<file path="config.mk">
export PLATFORM = ihp-sg13g2
export DESIGN_NAME = ddr_req_arbiter_flat
export DESIGN_NICKNAME = d
export VERILOG_FILES = /design/src/rtl/ddr_req_arbiter_if.sv /design/src/rtl/ddr_req_arbiter.sv /design/src/flat_wrapper.sv
export SDC_FILE = /design/constraint.sdc
export NUM_CORES = 1
export LEC_CHECK = 0
export BUFFER_PORTS_ARGS = -buffer_cell sg13g2_buf_2
export CAP_MARGIN = 5
export CORE_ASPECT_RATIO = 2
export CORE_MARGIN = 30
export CORE_UTILIZATION = 50
export DETAILED_ROUTE_END_ITERATION = 6
export GPL_ROUTABILITY_DRIVEN = 1
export GPL_TIMING_DRIVEN = 0
export PLACE_DENSITY = 0.78
export SYNTH_ARGS = -nofsm -noshare
export SYNTH_HDL_FRONTEND = slang
export SYNTH_SLANG_ARGS = --single-unit
</file>
<file path="constraint.sdc">
create_clock -name clk -period 2.1 [get_ports clk]
set_input_delay 0 -clock clk [delete_from_list [all_inputs] [get_ports clk]]
set_output_delay 0 -clock clk [all_outputs]
set_load 0.03 [all_outputs]
</file>
<file path="src/rtl/ddr_req_arbiter_if.sv">
// Handshake bundle between the traffic generator / DDR controller and the
// request arbiter. The arbiter connects through the slave modport; the
// environment (generator plus controller model) uses the master modport.
interface ddr_req_arbiter_if #(
  parameter int ADDR_W = 27
);
  // Traffic-generator side
  logic              enable;
  logic              write_req;
  logic              read_req;
  logic              write_allowed;
  logic              read_allowed;
  logic              writes_pending;
  logic              reads_pending;
  // Memory-controller side
  logic              app_en;
  logic [2:0]        app_cmd;
  logic [ADDR_W-1:0] app_addr;
  logic              app_rdy;
  logic              app_wdf_wren;
  logic              app_wdf_end;
  logic              app_wdf_rdy;
  logic              app_rd_data_valid;

  modport slave (
    input  enable, write_req, read_req, app_rdy, app_wdf_rdy, app_rd_data_valid,
    output write_allowed, read_allowed, writes_pending, reads_pending,
           app_en, app_cmd, app_addr, app_wdf_wren, app_wdf_end
  );

  modport master (
    output enable, write_req, read_req, app_rdy, app_wdf_rdy, app_rd_data_valid,
    input  write_allowed, read_allowed, writes_pending, reads_pending,
           app_en, app_cmd, app_addr, app_wdf_wren, app_wdf_end
  );
endinterface

</file>
<file path="src/rtl/ddr_req_arbiter.sv">
// DDR request arbiter: accepts single-cycle write/read requests, issues one
// command at a time to the memory controller, round-robins simultaneous
// requests and limits the number of reads awaiting data.
// Optional build macro ARB_STATS_EN adds saturating accepted-command counters
// (wr_cmd_count / rd_cmd_count).
module ddr_req_arbiter #(
  parameter int MAX_OUTSTANDING = 8,
  parameter int ADDR_W          = 27
) (
  input  logic               clk,
  input  logic               resetn,
  ddr_req_arbiter_if.slave   bus
`ifdef ARB_STATS_EN
  ,
  output logic [15:0]        wr_cmd_count,
  output logic [15:0]        rd_cmd_count
`endif
);

  typedef enum logic [1:0] {
    IDLE = 2'd0,
    WR   = 2'd1,
    RD   = 2'd2
  } state_t;

  localparam logic [2:0] CMD_WR  = 3'b000;
  localparam logic [2:0] CMD_RD  = 3'b001;
  localparam logic [3:0] MAX_OUT = 4'(MAX_OUTSTANDING);
  localparam logic [ADDR_W-1:0] ADDR_STEP = ADDR_W'(8);

  state_t            state_q;
  logic              app_en_q;
  logic              wdf_q;
  logic [2:0]        cmd_q;
  logic [ADDR_W-1:0] addr_q;
  logic [ADDR_W-1:0] wr_addr_q;
  logic [ADDR_W-1:0] rd_addr_q;
  logic              last_wr_q;   // 1: last grant was a write, 0: a read
  logic [3:0]        rd_cnt_q;
  logic [3:0]        rd_cnt_d;

  logic is_idle, wr_ok, rd_ok, wr_acc, rd_acc, grant_wr, grant_rd;
  logic wr_cmd_acc, wr_dat_acc, rd_cmd_acc, wr_done;

  // Grant qualification, round-robin tie break and controller handshakes.
  // The allow outputs are gated by resetn so they read 0 while reset is held.
  always_comb begin
    is_idle    = (state_q == IDLE) && resetn;
    wr_ok      = is_idle && bus.enable;
    rd_ok      = wr_ok && (rd_cnt_q < MAX_OUT);
    wr_acc     = bus.write_req && wr_ok;
    rd_acc     = bus.read_req && rd_ok;
    grant_wr   = wr_acc && (!rd_acc || !last_wr_q);
    grant_rd   = rd_acc && (!wr_acc || last_wr_q);
    wr_cmd_acc = (state_q == WR) && app_en_q && bus.app_rdy;
    wr_dat_acc = (state_q == WR) && wdf_q && bus.app_wdf_rdy;
    rd_cmd_acc = (state_q == RD) && app_en_q && bus.app_rdy;
    // Write finishes once both command and data have been taken, in any order.
    wr_done    = (!app_en_q || bus.app_rdy) && (!wdf_q || bus.app_wdf_rdy);
  end

  // Command FSM with registered controller outputs and address counters.
  always_ff @(posedge clk or negedge resetn) begin
    if (!resetn) begin
      state_q   <= IDLE;
      app_en_q  <= 1'b0;
      wdf_q     <= 1'b0;
      cmd_q     <= CMD_WR;
      addr_q    <= '0;
      wr_addr_q <= '0;
      rd_addr_q <= '0;
      last_wr_q <= 1'b0;
    end else begin
      case (state_q)
        IDLE: begin
          if (grant_wr) begin
            state_q   <= WR;
            app_en_q  <= 1'b1;
            wdf_q     <= 1'b1;
            cmd_q     <= CMD_WR;
            addr_q    <= wr_addr_q;
            last_wr_q <= 1'b1;
          end else if (grant_rd) begin
            state_q   <= RD;
            app_en_q  <= 1'b1;
            cmd_q     <= CMD_RD;
            addr_q    <= rd_addr_q;
            last_wr_q <= 1'b0;
          end
        end
        WR: begin
          if (wr_cmd_acc) begin
            app_en_q  <= 1'b0;
            wr_addr_q <= wr_addr_q + ADDR_STEP;
          end
          if (wr_dat_acc) begin
            wdf_q <= 1'b0;
          end
          if (wr_done) begin
            state_q <= IDLE;
            cmd_q   <= CMD_WR;
            addr_q  <= '0;
          end
        end
        RD: begin
          if (rd_cmd_acc) begin
            state_q   <= IDLE;
            app_en_q  <= 1'b0;
            cmd_q     <= CMD_WR;
            addr_q    <= '0;
            rd_addr_q <= rd_addr_q + ADDR_STEP;
          end
        end
        default: begin
          state_q  <= IDLE;
          app_en_q <= 1'b0;
          wdf_q    <= 1'b0;
          cmd_q    <= CMD_WR;
          addr_q   <= '0;
        end
      endcase
    end
  end

  // Outstanding-read count: +1 on read command accept, -1 on returned data;
  // a data pulse with nothing outstanding is ignored.
  always_comb begin
    rd_cnt_d = rd_cnt_q;
    if (rd_cmd_acc && !(bus.app_rd_data_valid && rd_cnt_q != 4'd0)) begin
      rd_cnt_d = rd_cnt_q + 4'd1;
    end else if (!rd_cmd_acc && bus.app_rd_data_valid && rd_cnt_q != 4'd0) begin
      rd_cnt_d = rd_cnt_q - 4'd1;
    end
  end

  // Outstanding-read count register.
  always_ff @(posedge clk or negedge resetn) begin
    if (!resetn) begin
      rd_cnt_q <= 4'd0;
    end else begin
      rd_cnt_q <= rd_cnt_d;
    end
  end

  assign bus.write_allowed  = wr_ok;
  assign bus.read_allowed   = rd_ok;
  assign bus.writes_pending = (state_q == WR);
  assign bus.reads_pending  = (rd_cnt_q != 4'd0);
  assign bus.app_en         = app_en_q;
  assign bus.app_cmd        = cmd_q;
  assign bus.app_addr       = addr_q;
  assign bus.app_wdf_wren   = wdf_q;
  assign bus.app_wdf_end    = wdf_q;

`ifdef ARB_STATS_EN
  logic [15:0] wr_stat_q;
  logic [15:0] rd_stat_q;

  // Saturating counts of controller-accepted write and read commands.
  always_ff @(posedge clk or negedge resetn) begin
    if (!resetn) begin
      wr_stat_q <= 16'd0;
      rd_stat_q <= 16'd0;
    end else begin
      if (wr_cmd_acc && wr_stat_q != 16'hFFFF) begin
        wr_stat_q <= wr_stat_q + 16'd1;
      end
      if (rd_cmd_acc && rd_stat_q != 16'hFFFF) begin
        rd_stat_q <= rd_stat_q + 16'd1;
      end
    end
  end

  assign wr_cmd_count = wr_stat_q;
  assign rd_cmd_count = rd_stat_q;
`endif

endmodule
</file>
<file path="src/flat_wrapper.sv">
// flat-port wrapper written by rule: the top's interface ports become plain ports
module ddr_req_arbiter_flat 
#(
  parameter int MAX_OUTSTANDING = 8,
  parameter int ADDR_W          = 27
)
  (clk, resetn, bus_enable, bus_write_req, bus_read_req, bus_app_rdy, bus_app_wdf_rdy, bus_app_rd_data_valid, bus_write_allowed, bus_read_allowed, bus_writes_pending, bus_reads_pending, bus_app_en, bus_app_cmd, bus_app_addr, bus_app_wdf_wren, bus_app_wdf_end);
  ddr_req_arbiter_if #(.ADDR_W(ADDR_W)) bus_i ();
  input  logic clk;
  input  logic resetn;
  input wire logic [$bits(bus_i.enable)-1:0] bus_enable;
  input wire logic [$bits(bus_i.write_req)-1:0] bus_write_req;
  input wire logic [$bits(bus_i.read_req)-1:0] bus_read_req;
  input wire logic [$bits(bus_i.app_rdy)-1:0] bus_app_rdy;
  input wire logic [$bits(bus_i.app_wdf_rdy)-1:0] bus_app_wdf_rdy;
  input wire logic [$bits(bus_i.app_rd_data_valid)-1:0] bus_app_rd_data_valid;
  output wire logic [$bits(bus_i.write_allowed)-1:0] bus_write_allowed;
  output wire logic [$bits(bus_i.read_allowed)-1:0] bus_read_allowed;
  output wire logic [$bits(bus_i.writes_pending)-1:0] bus_writes_pending;
  output wire logic [$bits(bus_i.reads_pending)-1:0] bus_reads_pending;
  output wire logic [$bits(bus_i.app_en)-1:0] bus_app_en;
  output wire logic [$bits(bus_i.app_cmd)-1:0] bus_app_cmd;
  output wire logic [$bits(bus_i.app_addr)-1:0] bus_app_addr;
  output wire logic [$bits(bus_i.app_wdf_wren)-1:0] bus_app_wdf_wren;
  output wire logic [$bits(bus_i.app_wdf_end)-1:0] bus_app_wdf_end;
  assign bus_i.enable = bus_enable;
  assign bus_i.write_req = bus_write_req;
  assign bus_i.read_req = bus_read_req;
  assign bus_i.app_rdy = bus_app_rdy;
  assign bus_i.app_wdf_rdy = bus_app_wdf_rdy;
  assign bus_i.app_rd_data_valid = bus_app_rd_data_valid;
  assign bus_write_allowed = bus_i.write_allowed;
  assign bus_read_allowed = bus_i.read_allowed;
  assign bus_writes_pending = bus_i.writes_pending;
  assign bus_reads_pending = bus_i.reads_pending;
  assign bus_app_en = bus_i.app_en;
  assign bus_app_cmd = bus_i.app_cmd;
  assign bus_app_addr = bus_i.app_addr;
  assign bus_app_wdf_wren = bus_i.app_wdf_wren;
  assign bus_app_wdf_end = bus_i.app_wdf_end;
  ddr_req_arbiter #(.MAX_OUTSTANDING(MAX_OUTSTANDING), .ADDR_W(ADDR_W)) u_core (.clk(clk), .resetn(resetn), .bus(bus_i));
endmodule
</file>
==> results of run 1 <==
[sequential cells by signal, indices dropped and copies added (netlist names)]
signal / flops
u_core.rd_cnt_q: 4
u_core.wr_addr_q: 24
u_core.state_q: 1
u_core.bus.app_wdf_end: 1
u_core.bus.app_cmd: 1
u_core.last_wr_q: 1
u_core.bus.app_en: 1
u_core.bus.app_addr: 24
u_core.rd_addr_q: 24
[metrics by stage]
stage	std cells	hold WS, ns	cell area (sq um)
after floorplan	354	0.0970	6940
after CTS	453	0.153	8370
after global routing	453	0.176	8370
final	453	0.171	8370
after detailed placement	416	0.218	7460
after global placement	393	0.203	7290
[cells by family (layout without fill, tap and decap cells)]
family,count (synthesis),count (layout),synth area share [%]
buf+inv,53,152,5.54
compound gates,38,38,5.66
simple gates,102,102,14.2
flops,81,81,57.5
other cells,1,5,0.105
xor+xnor,51,51,10.7
mux,24,24,6.31
[per-layer routing]
layer   vias to the layer above  share of wire (%)
Metal2                     1288                 59
Metal4                        0                1.8
Metal5                        -                  0
Metal3                       52                 39
Metal1                     1439                  -
[cells in the mapped netlist (all sizes together)]
cell type and instances:
dfrbpq 81, xnor2 40, inv 33, a22oi 24, mux2 24, nand2 21, buf 20, nand3 19
nor2 11, xor2 11, nand4 10, and2 9, a21oi 7, and4 6, nor2b 6, o21ai 6
nor3 5, nand2b 4, nand3b 3, nor4 3, and3 2, a21o 1, or2 1, or3 1
or4 1, tielo 1
[path summary, 6_finish.rpt]
path                                      endpoint  slack [ns]  cells past startpoint
hold / removal             u_core.bus.app_addr[17]        0.17                      5
hold reg to reg               u_core.wr_addr_q[26]        0.28                      1
setup / recovery           u_core.bus.app_addr[10]        0.30                     11
max in group asynchronous     u_core.wr_addr_q[17]        1.47                      4
setup reg to reg           u_core.bus.app_addr[10]        0.30                     11
min in group asynchronous      u_core.wr_addr_q[6]        0.20                      3
[power breakdown]
group | switching (mW) | total [mW] | internal (mW)
clock network | 0.513 | 1.67 | 1.16
registers | 0.0949 | 2.39 | 2.29
logic | 0.341 | 0.601 | 0.260
total | 0.949 | 4.66 | 3.72
[repair_timing]
action / CTS / global route
resized for setup: 0 / 0
setup buffers: 0 / 0
hold buffers: 5 / 0
endpoints found under the hold margin: 4 / 0
endpoints found under the setup margin: 0 / 0
[tightest hold or removal path, delay by kind of cell]
| kind | cells | cell delay (ns) |
|---|---|---|
| buffers and inverters | 2 | 0.09 |
| AND/OR/NAND/NOR | 1 | 0.05 |
| AO/OA/AOI/OAI | 2 | 0.29 |
[area by class of cell]
type / count / share of cell area [%]
flip-flops and latches: 81 / 47.4
multi-input cells: 215 / 30.5
clock buffers: 17 / 8.95
repair buffers: 67 / 7.20
plain buffers: 20 / 2.43
inverters: 33 / 2.15
clock inverters: 15 / 0.976
tie cells: 5 / 0.434
==> qor.txt, run 1 <==
status = complete, but fails checks
failing checks = fanout limit
routed length per instance = 27.9 um
Synth area leader = dfrbpq_1
post-synthesis register bit count = 81
DRC Markers = 0
H-Tree Level Count = 4
RR Startpoint = u_core.state_q[0]
CP max-delay cell = buf_1
synth unique cells = 33
Global Route Usage Sum = 5.70%
DR vias/cell = 6.13
CP Capture Type = flip-flop
area of the die = 32400 sq um
Setup-failing EPs final = 0
Synth area leaders = dfrbpq_1 (57%), xnor2_1 (8.4%), mux2_1 (6.3%)
area occupied by multi-input gates = 2550 sq um
sequential area share after synthesis = 57.5%
antenna cells = 0
Num Clock Sinks = 81
Hold Vio Cnt, Final = 0
top cell type's share of synthesized area = 57.5%
core footprint = 13400 sq um
vias in the first global route = 2949
Hold Crit Start = bus_read_req
DR vias = 2779
post-route ant nets = 0
achievable clock frequency = 0.555 GHz
PD cells = 557 nW/um^2
Arrival @ worst endpoint = 1.98 ns
TAP cells = 0
Starting Density = 51.5%
initial antenna violation count = 0
Initial DRC Count = 143
Final period util = 85.7%
Storage cell area = 3970 sq um
utilization after layout = 62.4%
Die W = 143 um
CP peak stage delay = 0.26 ns
max-fanout violation count = 1
maximum vdd drop = 3.44 mV
setup ws final = 0.299 ns
root buffer cell = buf_8
Net count, final = 448
Die Ht = 226 um
final setup TNS = 0 ns
mean area per synthesized cell = 19.7 sq um
Detailed Routing Iterations Pass 1 = 4
crit path kind = flip-flop to flip-flop
Layout fillers = 658
startpoint types = flip-flop
CP startpoint = u_core.state_q[0]
fin crit period = 1.80 ns
cell area after synthesis = 6910 sq um
Worst EP required = 2.28 ns
Least-Margin Pin Slew = 0.405 ns
layout cell share with drive strength beyond 1 = 14.6%
Yosys warning total = 1
crit path cell chain = buf_16 > buf_1 > nor2_1 > nand4_1 > buf_1 > buf_1 > buf_1 > buf_1 > mux2_1 > a22oi_1 > inv_1
Metal2 usage = 15.7%
Total Wirelength = 12.6 mm
largest net degree at the start of global routing = 17
# Max-Cap Violations = 0
grt Metal4 use = 0%
Tot Pwr = 4.66 mW
row count = 43
Rel. slew slack = 83.8%
Clock Tree Buf Depth = 2
RSZ-0062 raised after global routing = false
DR WL Metal4 = 226 um
most used cell along the critical path = buf_1
fin. max-slew vios = 0
leak pwr = 376 nW
commonest non-fill, non-tap cell in the layout = dfrbpq_1
WP buf/inv = 7
DR WL Metal3 = 4.91 mm
grt peak-use layer = Metal2
worst-path maximum fanout = 8
wl on Metal2 = 7.51 mm
Clk pin slew, worst setup/hold paths = 0.03 ns
Synth Instances = 350
pre-CTS WS = 0.177 ns
worst-skew pair later-pin latency = 0.30 ns
Synth-to-Final Area Change = 21.2%
first-pass GRT wire length = 19.9 mm
GRT Residual Overflow = 0
input/output buffers = 39
worst-case clock skew = 0.00989 ns
Top delay family on crit path = buffers and inverters
CTS tree = done
routability cong. = 0.501
Metal3 Resource Use GR = 7.91%
HP Class = primary input to flip-flop
most frequent cells in the layout = dfrbpq_1 (81), inv_1 (48), buf_2 (41), xnor2_1 (40), buf_1 (39)
CTS Buf Count = 17
DP HPWL = 9.75 mm
io pins = 45
No activity file was read; power rests on OpenSTA's default activity.
==> run 2: changes to the inputs <==
- ABC_AREA: unset -> 1
- CAP_MARGIN: 5 -> 20
==> qor.txt, run 2 <==
Net count, final = 514
Final period util = 90.0%
commonest non-fill, non-tap cell in the layout = dfrbpq_1
HP Class = primary input to flip-flop
Synth Instances = 410
Synth top cells by count = dfrbpq_1 (81), nand2_1 (57), inv_1 (44), o21ai_1 (38), a21oi_1 (34)
mean area per synthesized cell = 16.8 sq um
layout cell share with drive strength beyond 1 = 12.9%
core footprint = 13400 sq um
Detailed Routing Iterations Pass 1 = 4
DR vias = 3097
Worst EP required = 2.26 ns
RSZ-0062 raised after global routing = false
Arrival @ worst endpoint = 2.05 ns
max-fanout violation count = 1
area occupied by multi-input gates = 2560 sq um
first-pass GRT wire length = 20.9 mm
startpoint types = flip-flop
routed length per instance = 26.0 um
Initial DRC Count = 217
Least-Margin Pin Slew = 0.263 ns
Setup-failing EPs final = 0
cell area after synthesis = 6900 sq um
Yosys warning total = 1
worst-case clock skew = 0.00683 ns
Clock Tree Buf Depth = 2
Num Clock Sinks = 81
PD cells = 564 nW/um^2
routability cong. = 0.517
Total Wirelength = 13.5 mm
Clk pin slew, worst setup/hold paths = 0.03 ns
CP max-delay cell = nor3_1
crit path cell chain = nand2_2 > nor3_2 > nand4_1 > buf_2 > nor3_2 > nand2_2 > nor2b_2 > nand3_1 > nor3_1 > xor2_1
failing checks = fanout limit
CTS resizes = 0
# Max-Cap Violations = 0
top cell type's share of synthesized area = 57.5%
most frequent cells in the layout = dfrbpq_1 (81), inv_1 (59), nand2_1 (57), buf_1 (48), buf_2 (40)
status = complete, but fails checks
H-Tree Level Count = 4
most common flop cell mapped by yosys = dfrbpq_1
Global Route Usage Sum = 5.96%
Hold Vio Cnt, Final = 0
CP Capture Type = flip-flop
DR vias/cell = 5.97
vias in the first global route = 3127
row count = 43
DRC Markers = 0
GRT Residual Overflow = 0
worst-path maximum fanout = 5
maximum vdd drop = 11.3 mV
Synth area leader = dfrbpq_1
Synth-to-Final Area Change = 21.5%
input/output buffers = 39
io pins = 45
Rel. slew slack = 89.5%
final setup TNS = 0 ns
initial antenna violation count = 0
count leader, synth = dfrbpq_1
largest net degree at the start of global routing = 17
crit path kind = flip-flop to flip-flop
Storage cell area = 3970 sq um
synth unique cells = 24
root buffer cell = buf_8
TAP cells = 0
Die W = 143 um
post-route ant nets = 0
fin crit period = 1.89 ns
Starting Density = 51.4%
area of the die = 32400 sq um
CTS Buf Count = 17
Die Ht = 226 um
leak pwr = 369 nW
CP peak stage delay = 0.24 ns
CTS tree = done
post-synthesis register bit count = 81
Layout fillers = 676
Synth area leaders = dfrbpq_1 (58%), xnor2_1 (6.7%), nand2_1 (6.0%)
worst-skew pair later-pin latency = 0.30 ns
antenna cells = 0
Tot Pwr = 4.73 mW
achievable clock frequency = 0.529 GHz
reg2reg path depth = 10
DP HPWL = 10.5 mm
Hold Path Depth = 4
fin. max-slew vios = 0
sequential area share after synthesis = 57.5%
## run 2: cell count changes in the layout (fill, tap and decap cells not counted), sizes merged, moves of 6 or more
cell	previous run	this run
nand2	21	60
o21ai	6	38
a21oi	7	34
a22oi	24	0
mux2	24	0
nor2	11	34
inv	48	59
nor2b	6	17
nor3	5	15
nand3	19	10
xnor2	40	32
and2	9	2
and4	6	0
buf	99	105
## run 2: final cells by class
type                    instances  share of cell area [%]
tie cells                       5                   0.433
flip-flops and latches         81                    47.3
repair buffers                 73                    7.40
clock inverters                15                   0.974
clock buffers                  17                    8.94
plain buffers                  17                    1.47
multi-input cells             267                    30.6
inverters                      44                    2.86
## run 2: what timing repair did
action	in CTS	in global routing
pin swaps	2	4
hold buffers	2	0
hold endpoints to repair	3	0
setup buffers	1	8
endpoints found under the setup margin	1	7
## run 2: cells by family after synthesis
logic type	after synthesis	share of synthesized area, %
AOI/OAI and AO/OA	72	9.47
and+or+nand+nor	155	19.2
other	1	0.105
DFF	81	57.5
xor gates and xnor gates	40	8.41
buffers and inverters	61	5.26
## run 2: report_power, final
part | total (mW) | internal, mW | switching, mW
Clock | 1.67 | 1.16 | 0.505
Sequential | 2.43 | 2.33 | 0.100
Combinational | 0.637 | 0.216 | 0.420
Total | 4.73 | 3.70 | 1.03
## run 2: through the flow
| stage | util (%) | cells | instance area, sq um | setup slack (ns) | hold WS [ns] |
|---|---|---|---|---|---|
| 2_1_floorplan | - | 414 | 6930 | 0.418 | 0.0970 |
| 3_3_place_gp | 54.3 | 453 | 7280 | -0.162 | 0.260 |
| 3_5_place_dp | 55.5 | 476 | 7450 | -0.0334 | 0.262 |
| 4_1_cts | 62.0 | 511 | 8320 | 0.0131 | 0.00652 |
| 5_1_grt | 62.5 | 519 | 8380 | 0.0455 | 0.00832 |
| 6_report | 62.5 | 519 | 8380 | 0.211 | 0.0241 |
## run 2: critical path, delay by kind of cell (launching register included)
family / cells / cell delay (ns)
buffers and inverters: 1 / 0.13
DFF: 1 / 0.20
xor gates and xnor gates: 1 / 0.18
and+or+nand+nor: 8 / 1.25
## run 2: routing by layer
metal   global-route usage (%)  wire (um)  vias to the layer above
Metal5                       0          0                        -
Metal2                    16.7       7820                     1432
Metal1                       -          -                     1596
Metal4                       0        370                        0
Metal3                    7.97       5320                       69
## run 2: worst paths after layout
kind	startpoint	slack, ns	end
max	u_core.bus.app_en	0.21	u_core.rd_addr_q[21]
min	bus_app_rd_data_valid	0.02	u_core.rd_cnt_q[0]
max reg2reg	u_core.bus.app_en	0.21	u_core.rd_addr_q[21]
min reg2reg	u_core.wr_addr_q[21]	0.28	u_core.wr_addr_q[21]
max in group asynchronous	resetn	1.52	u_core.last_wr_q
min in group asynchronous	resetn	0.24	u_core.rd_addr_q[11]
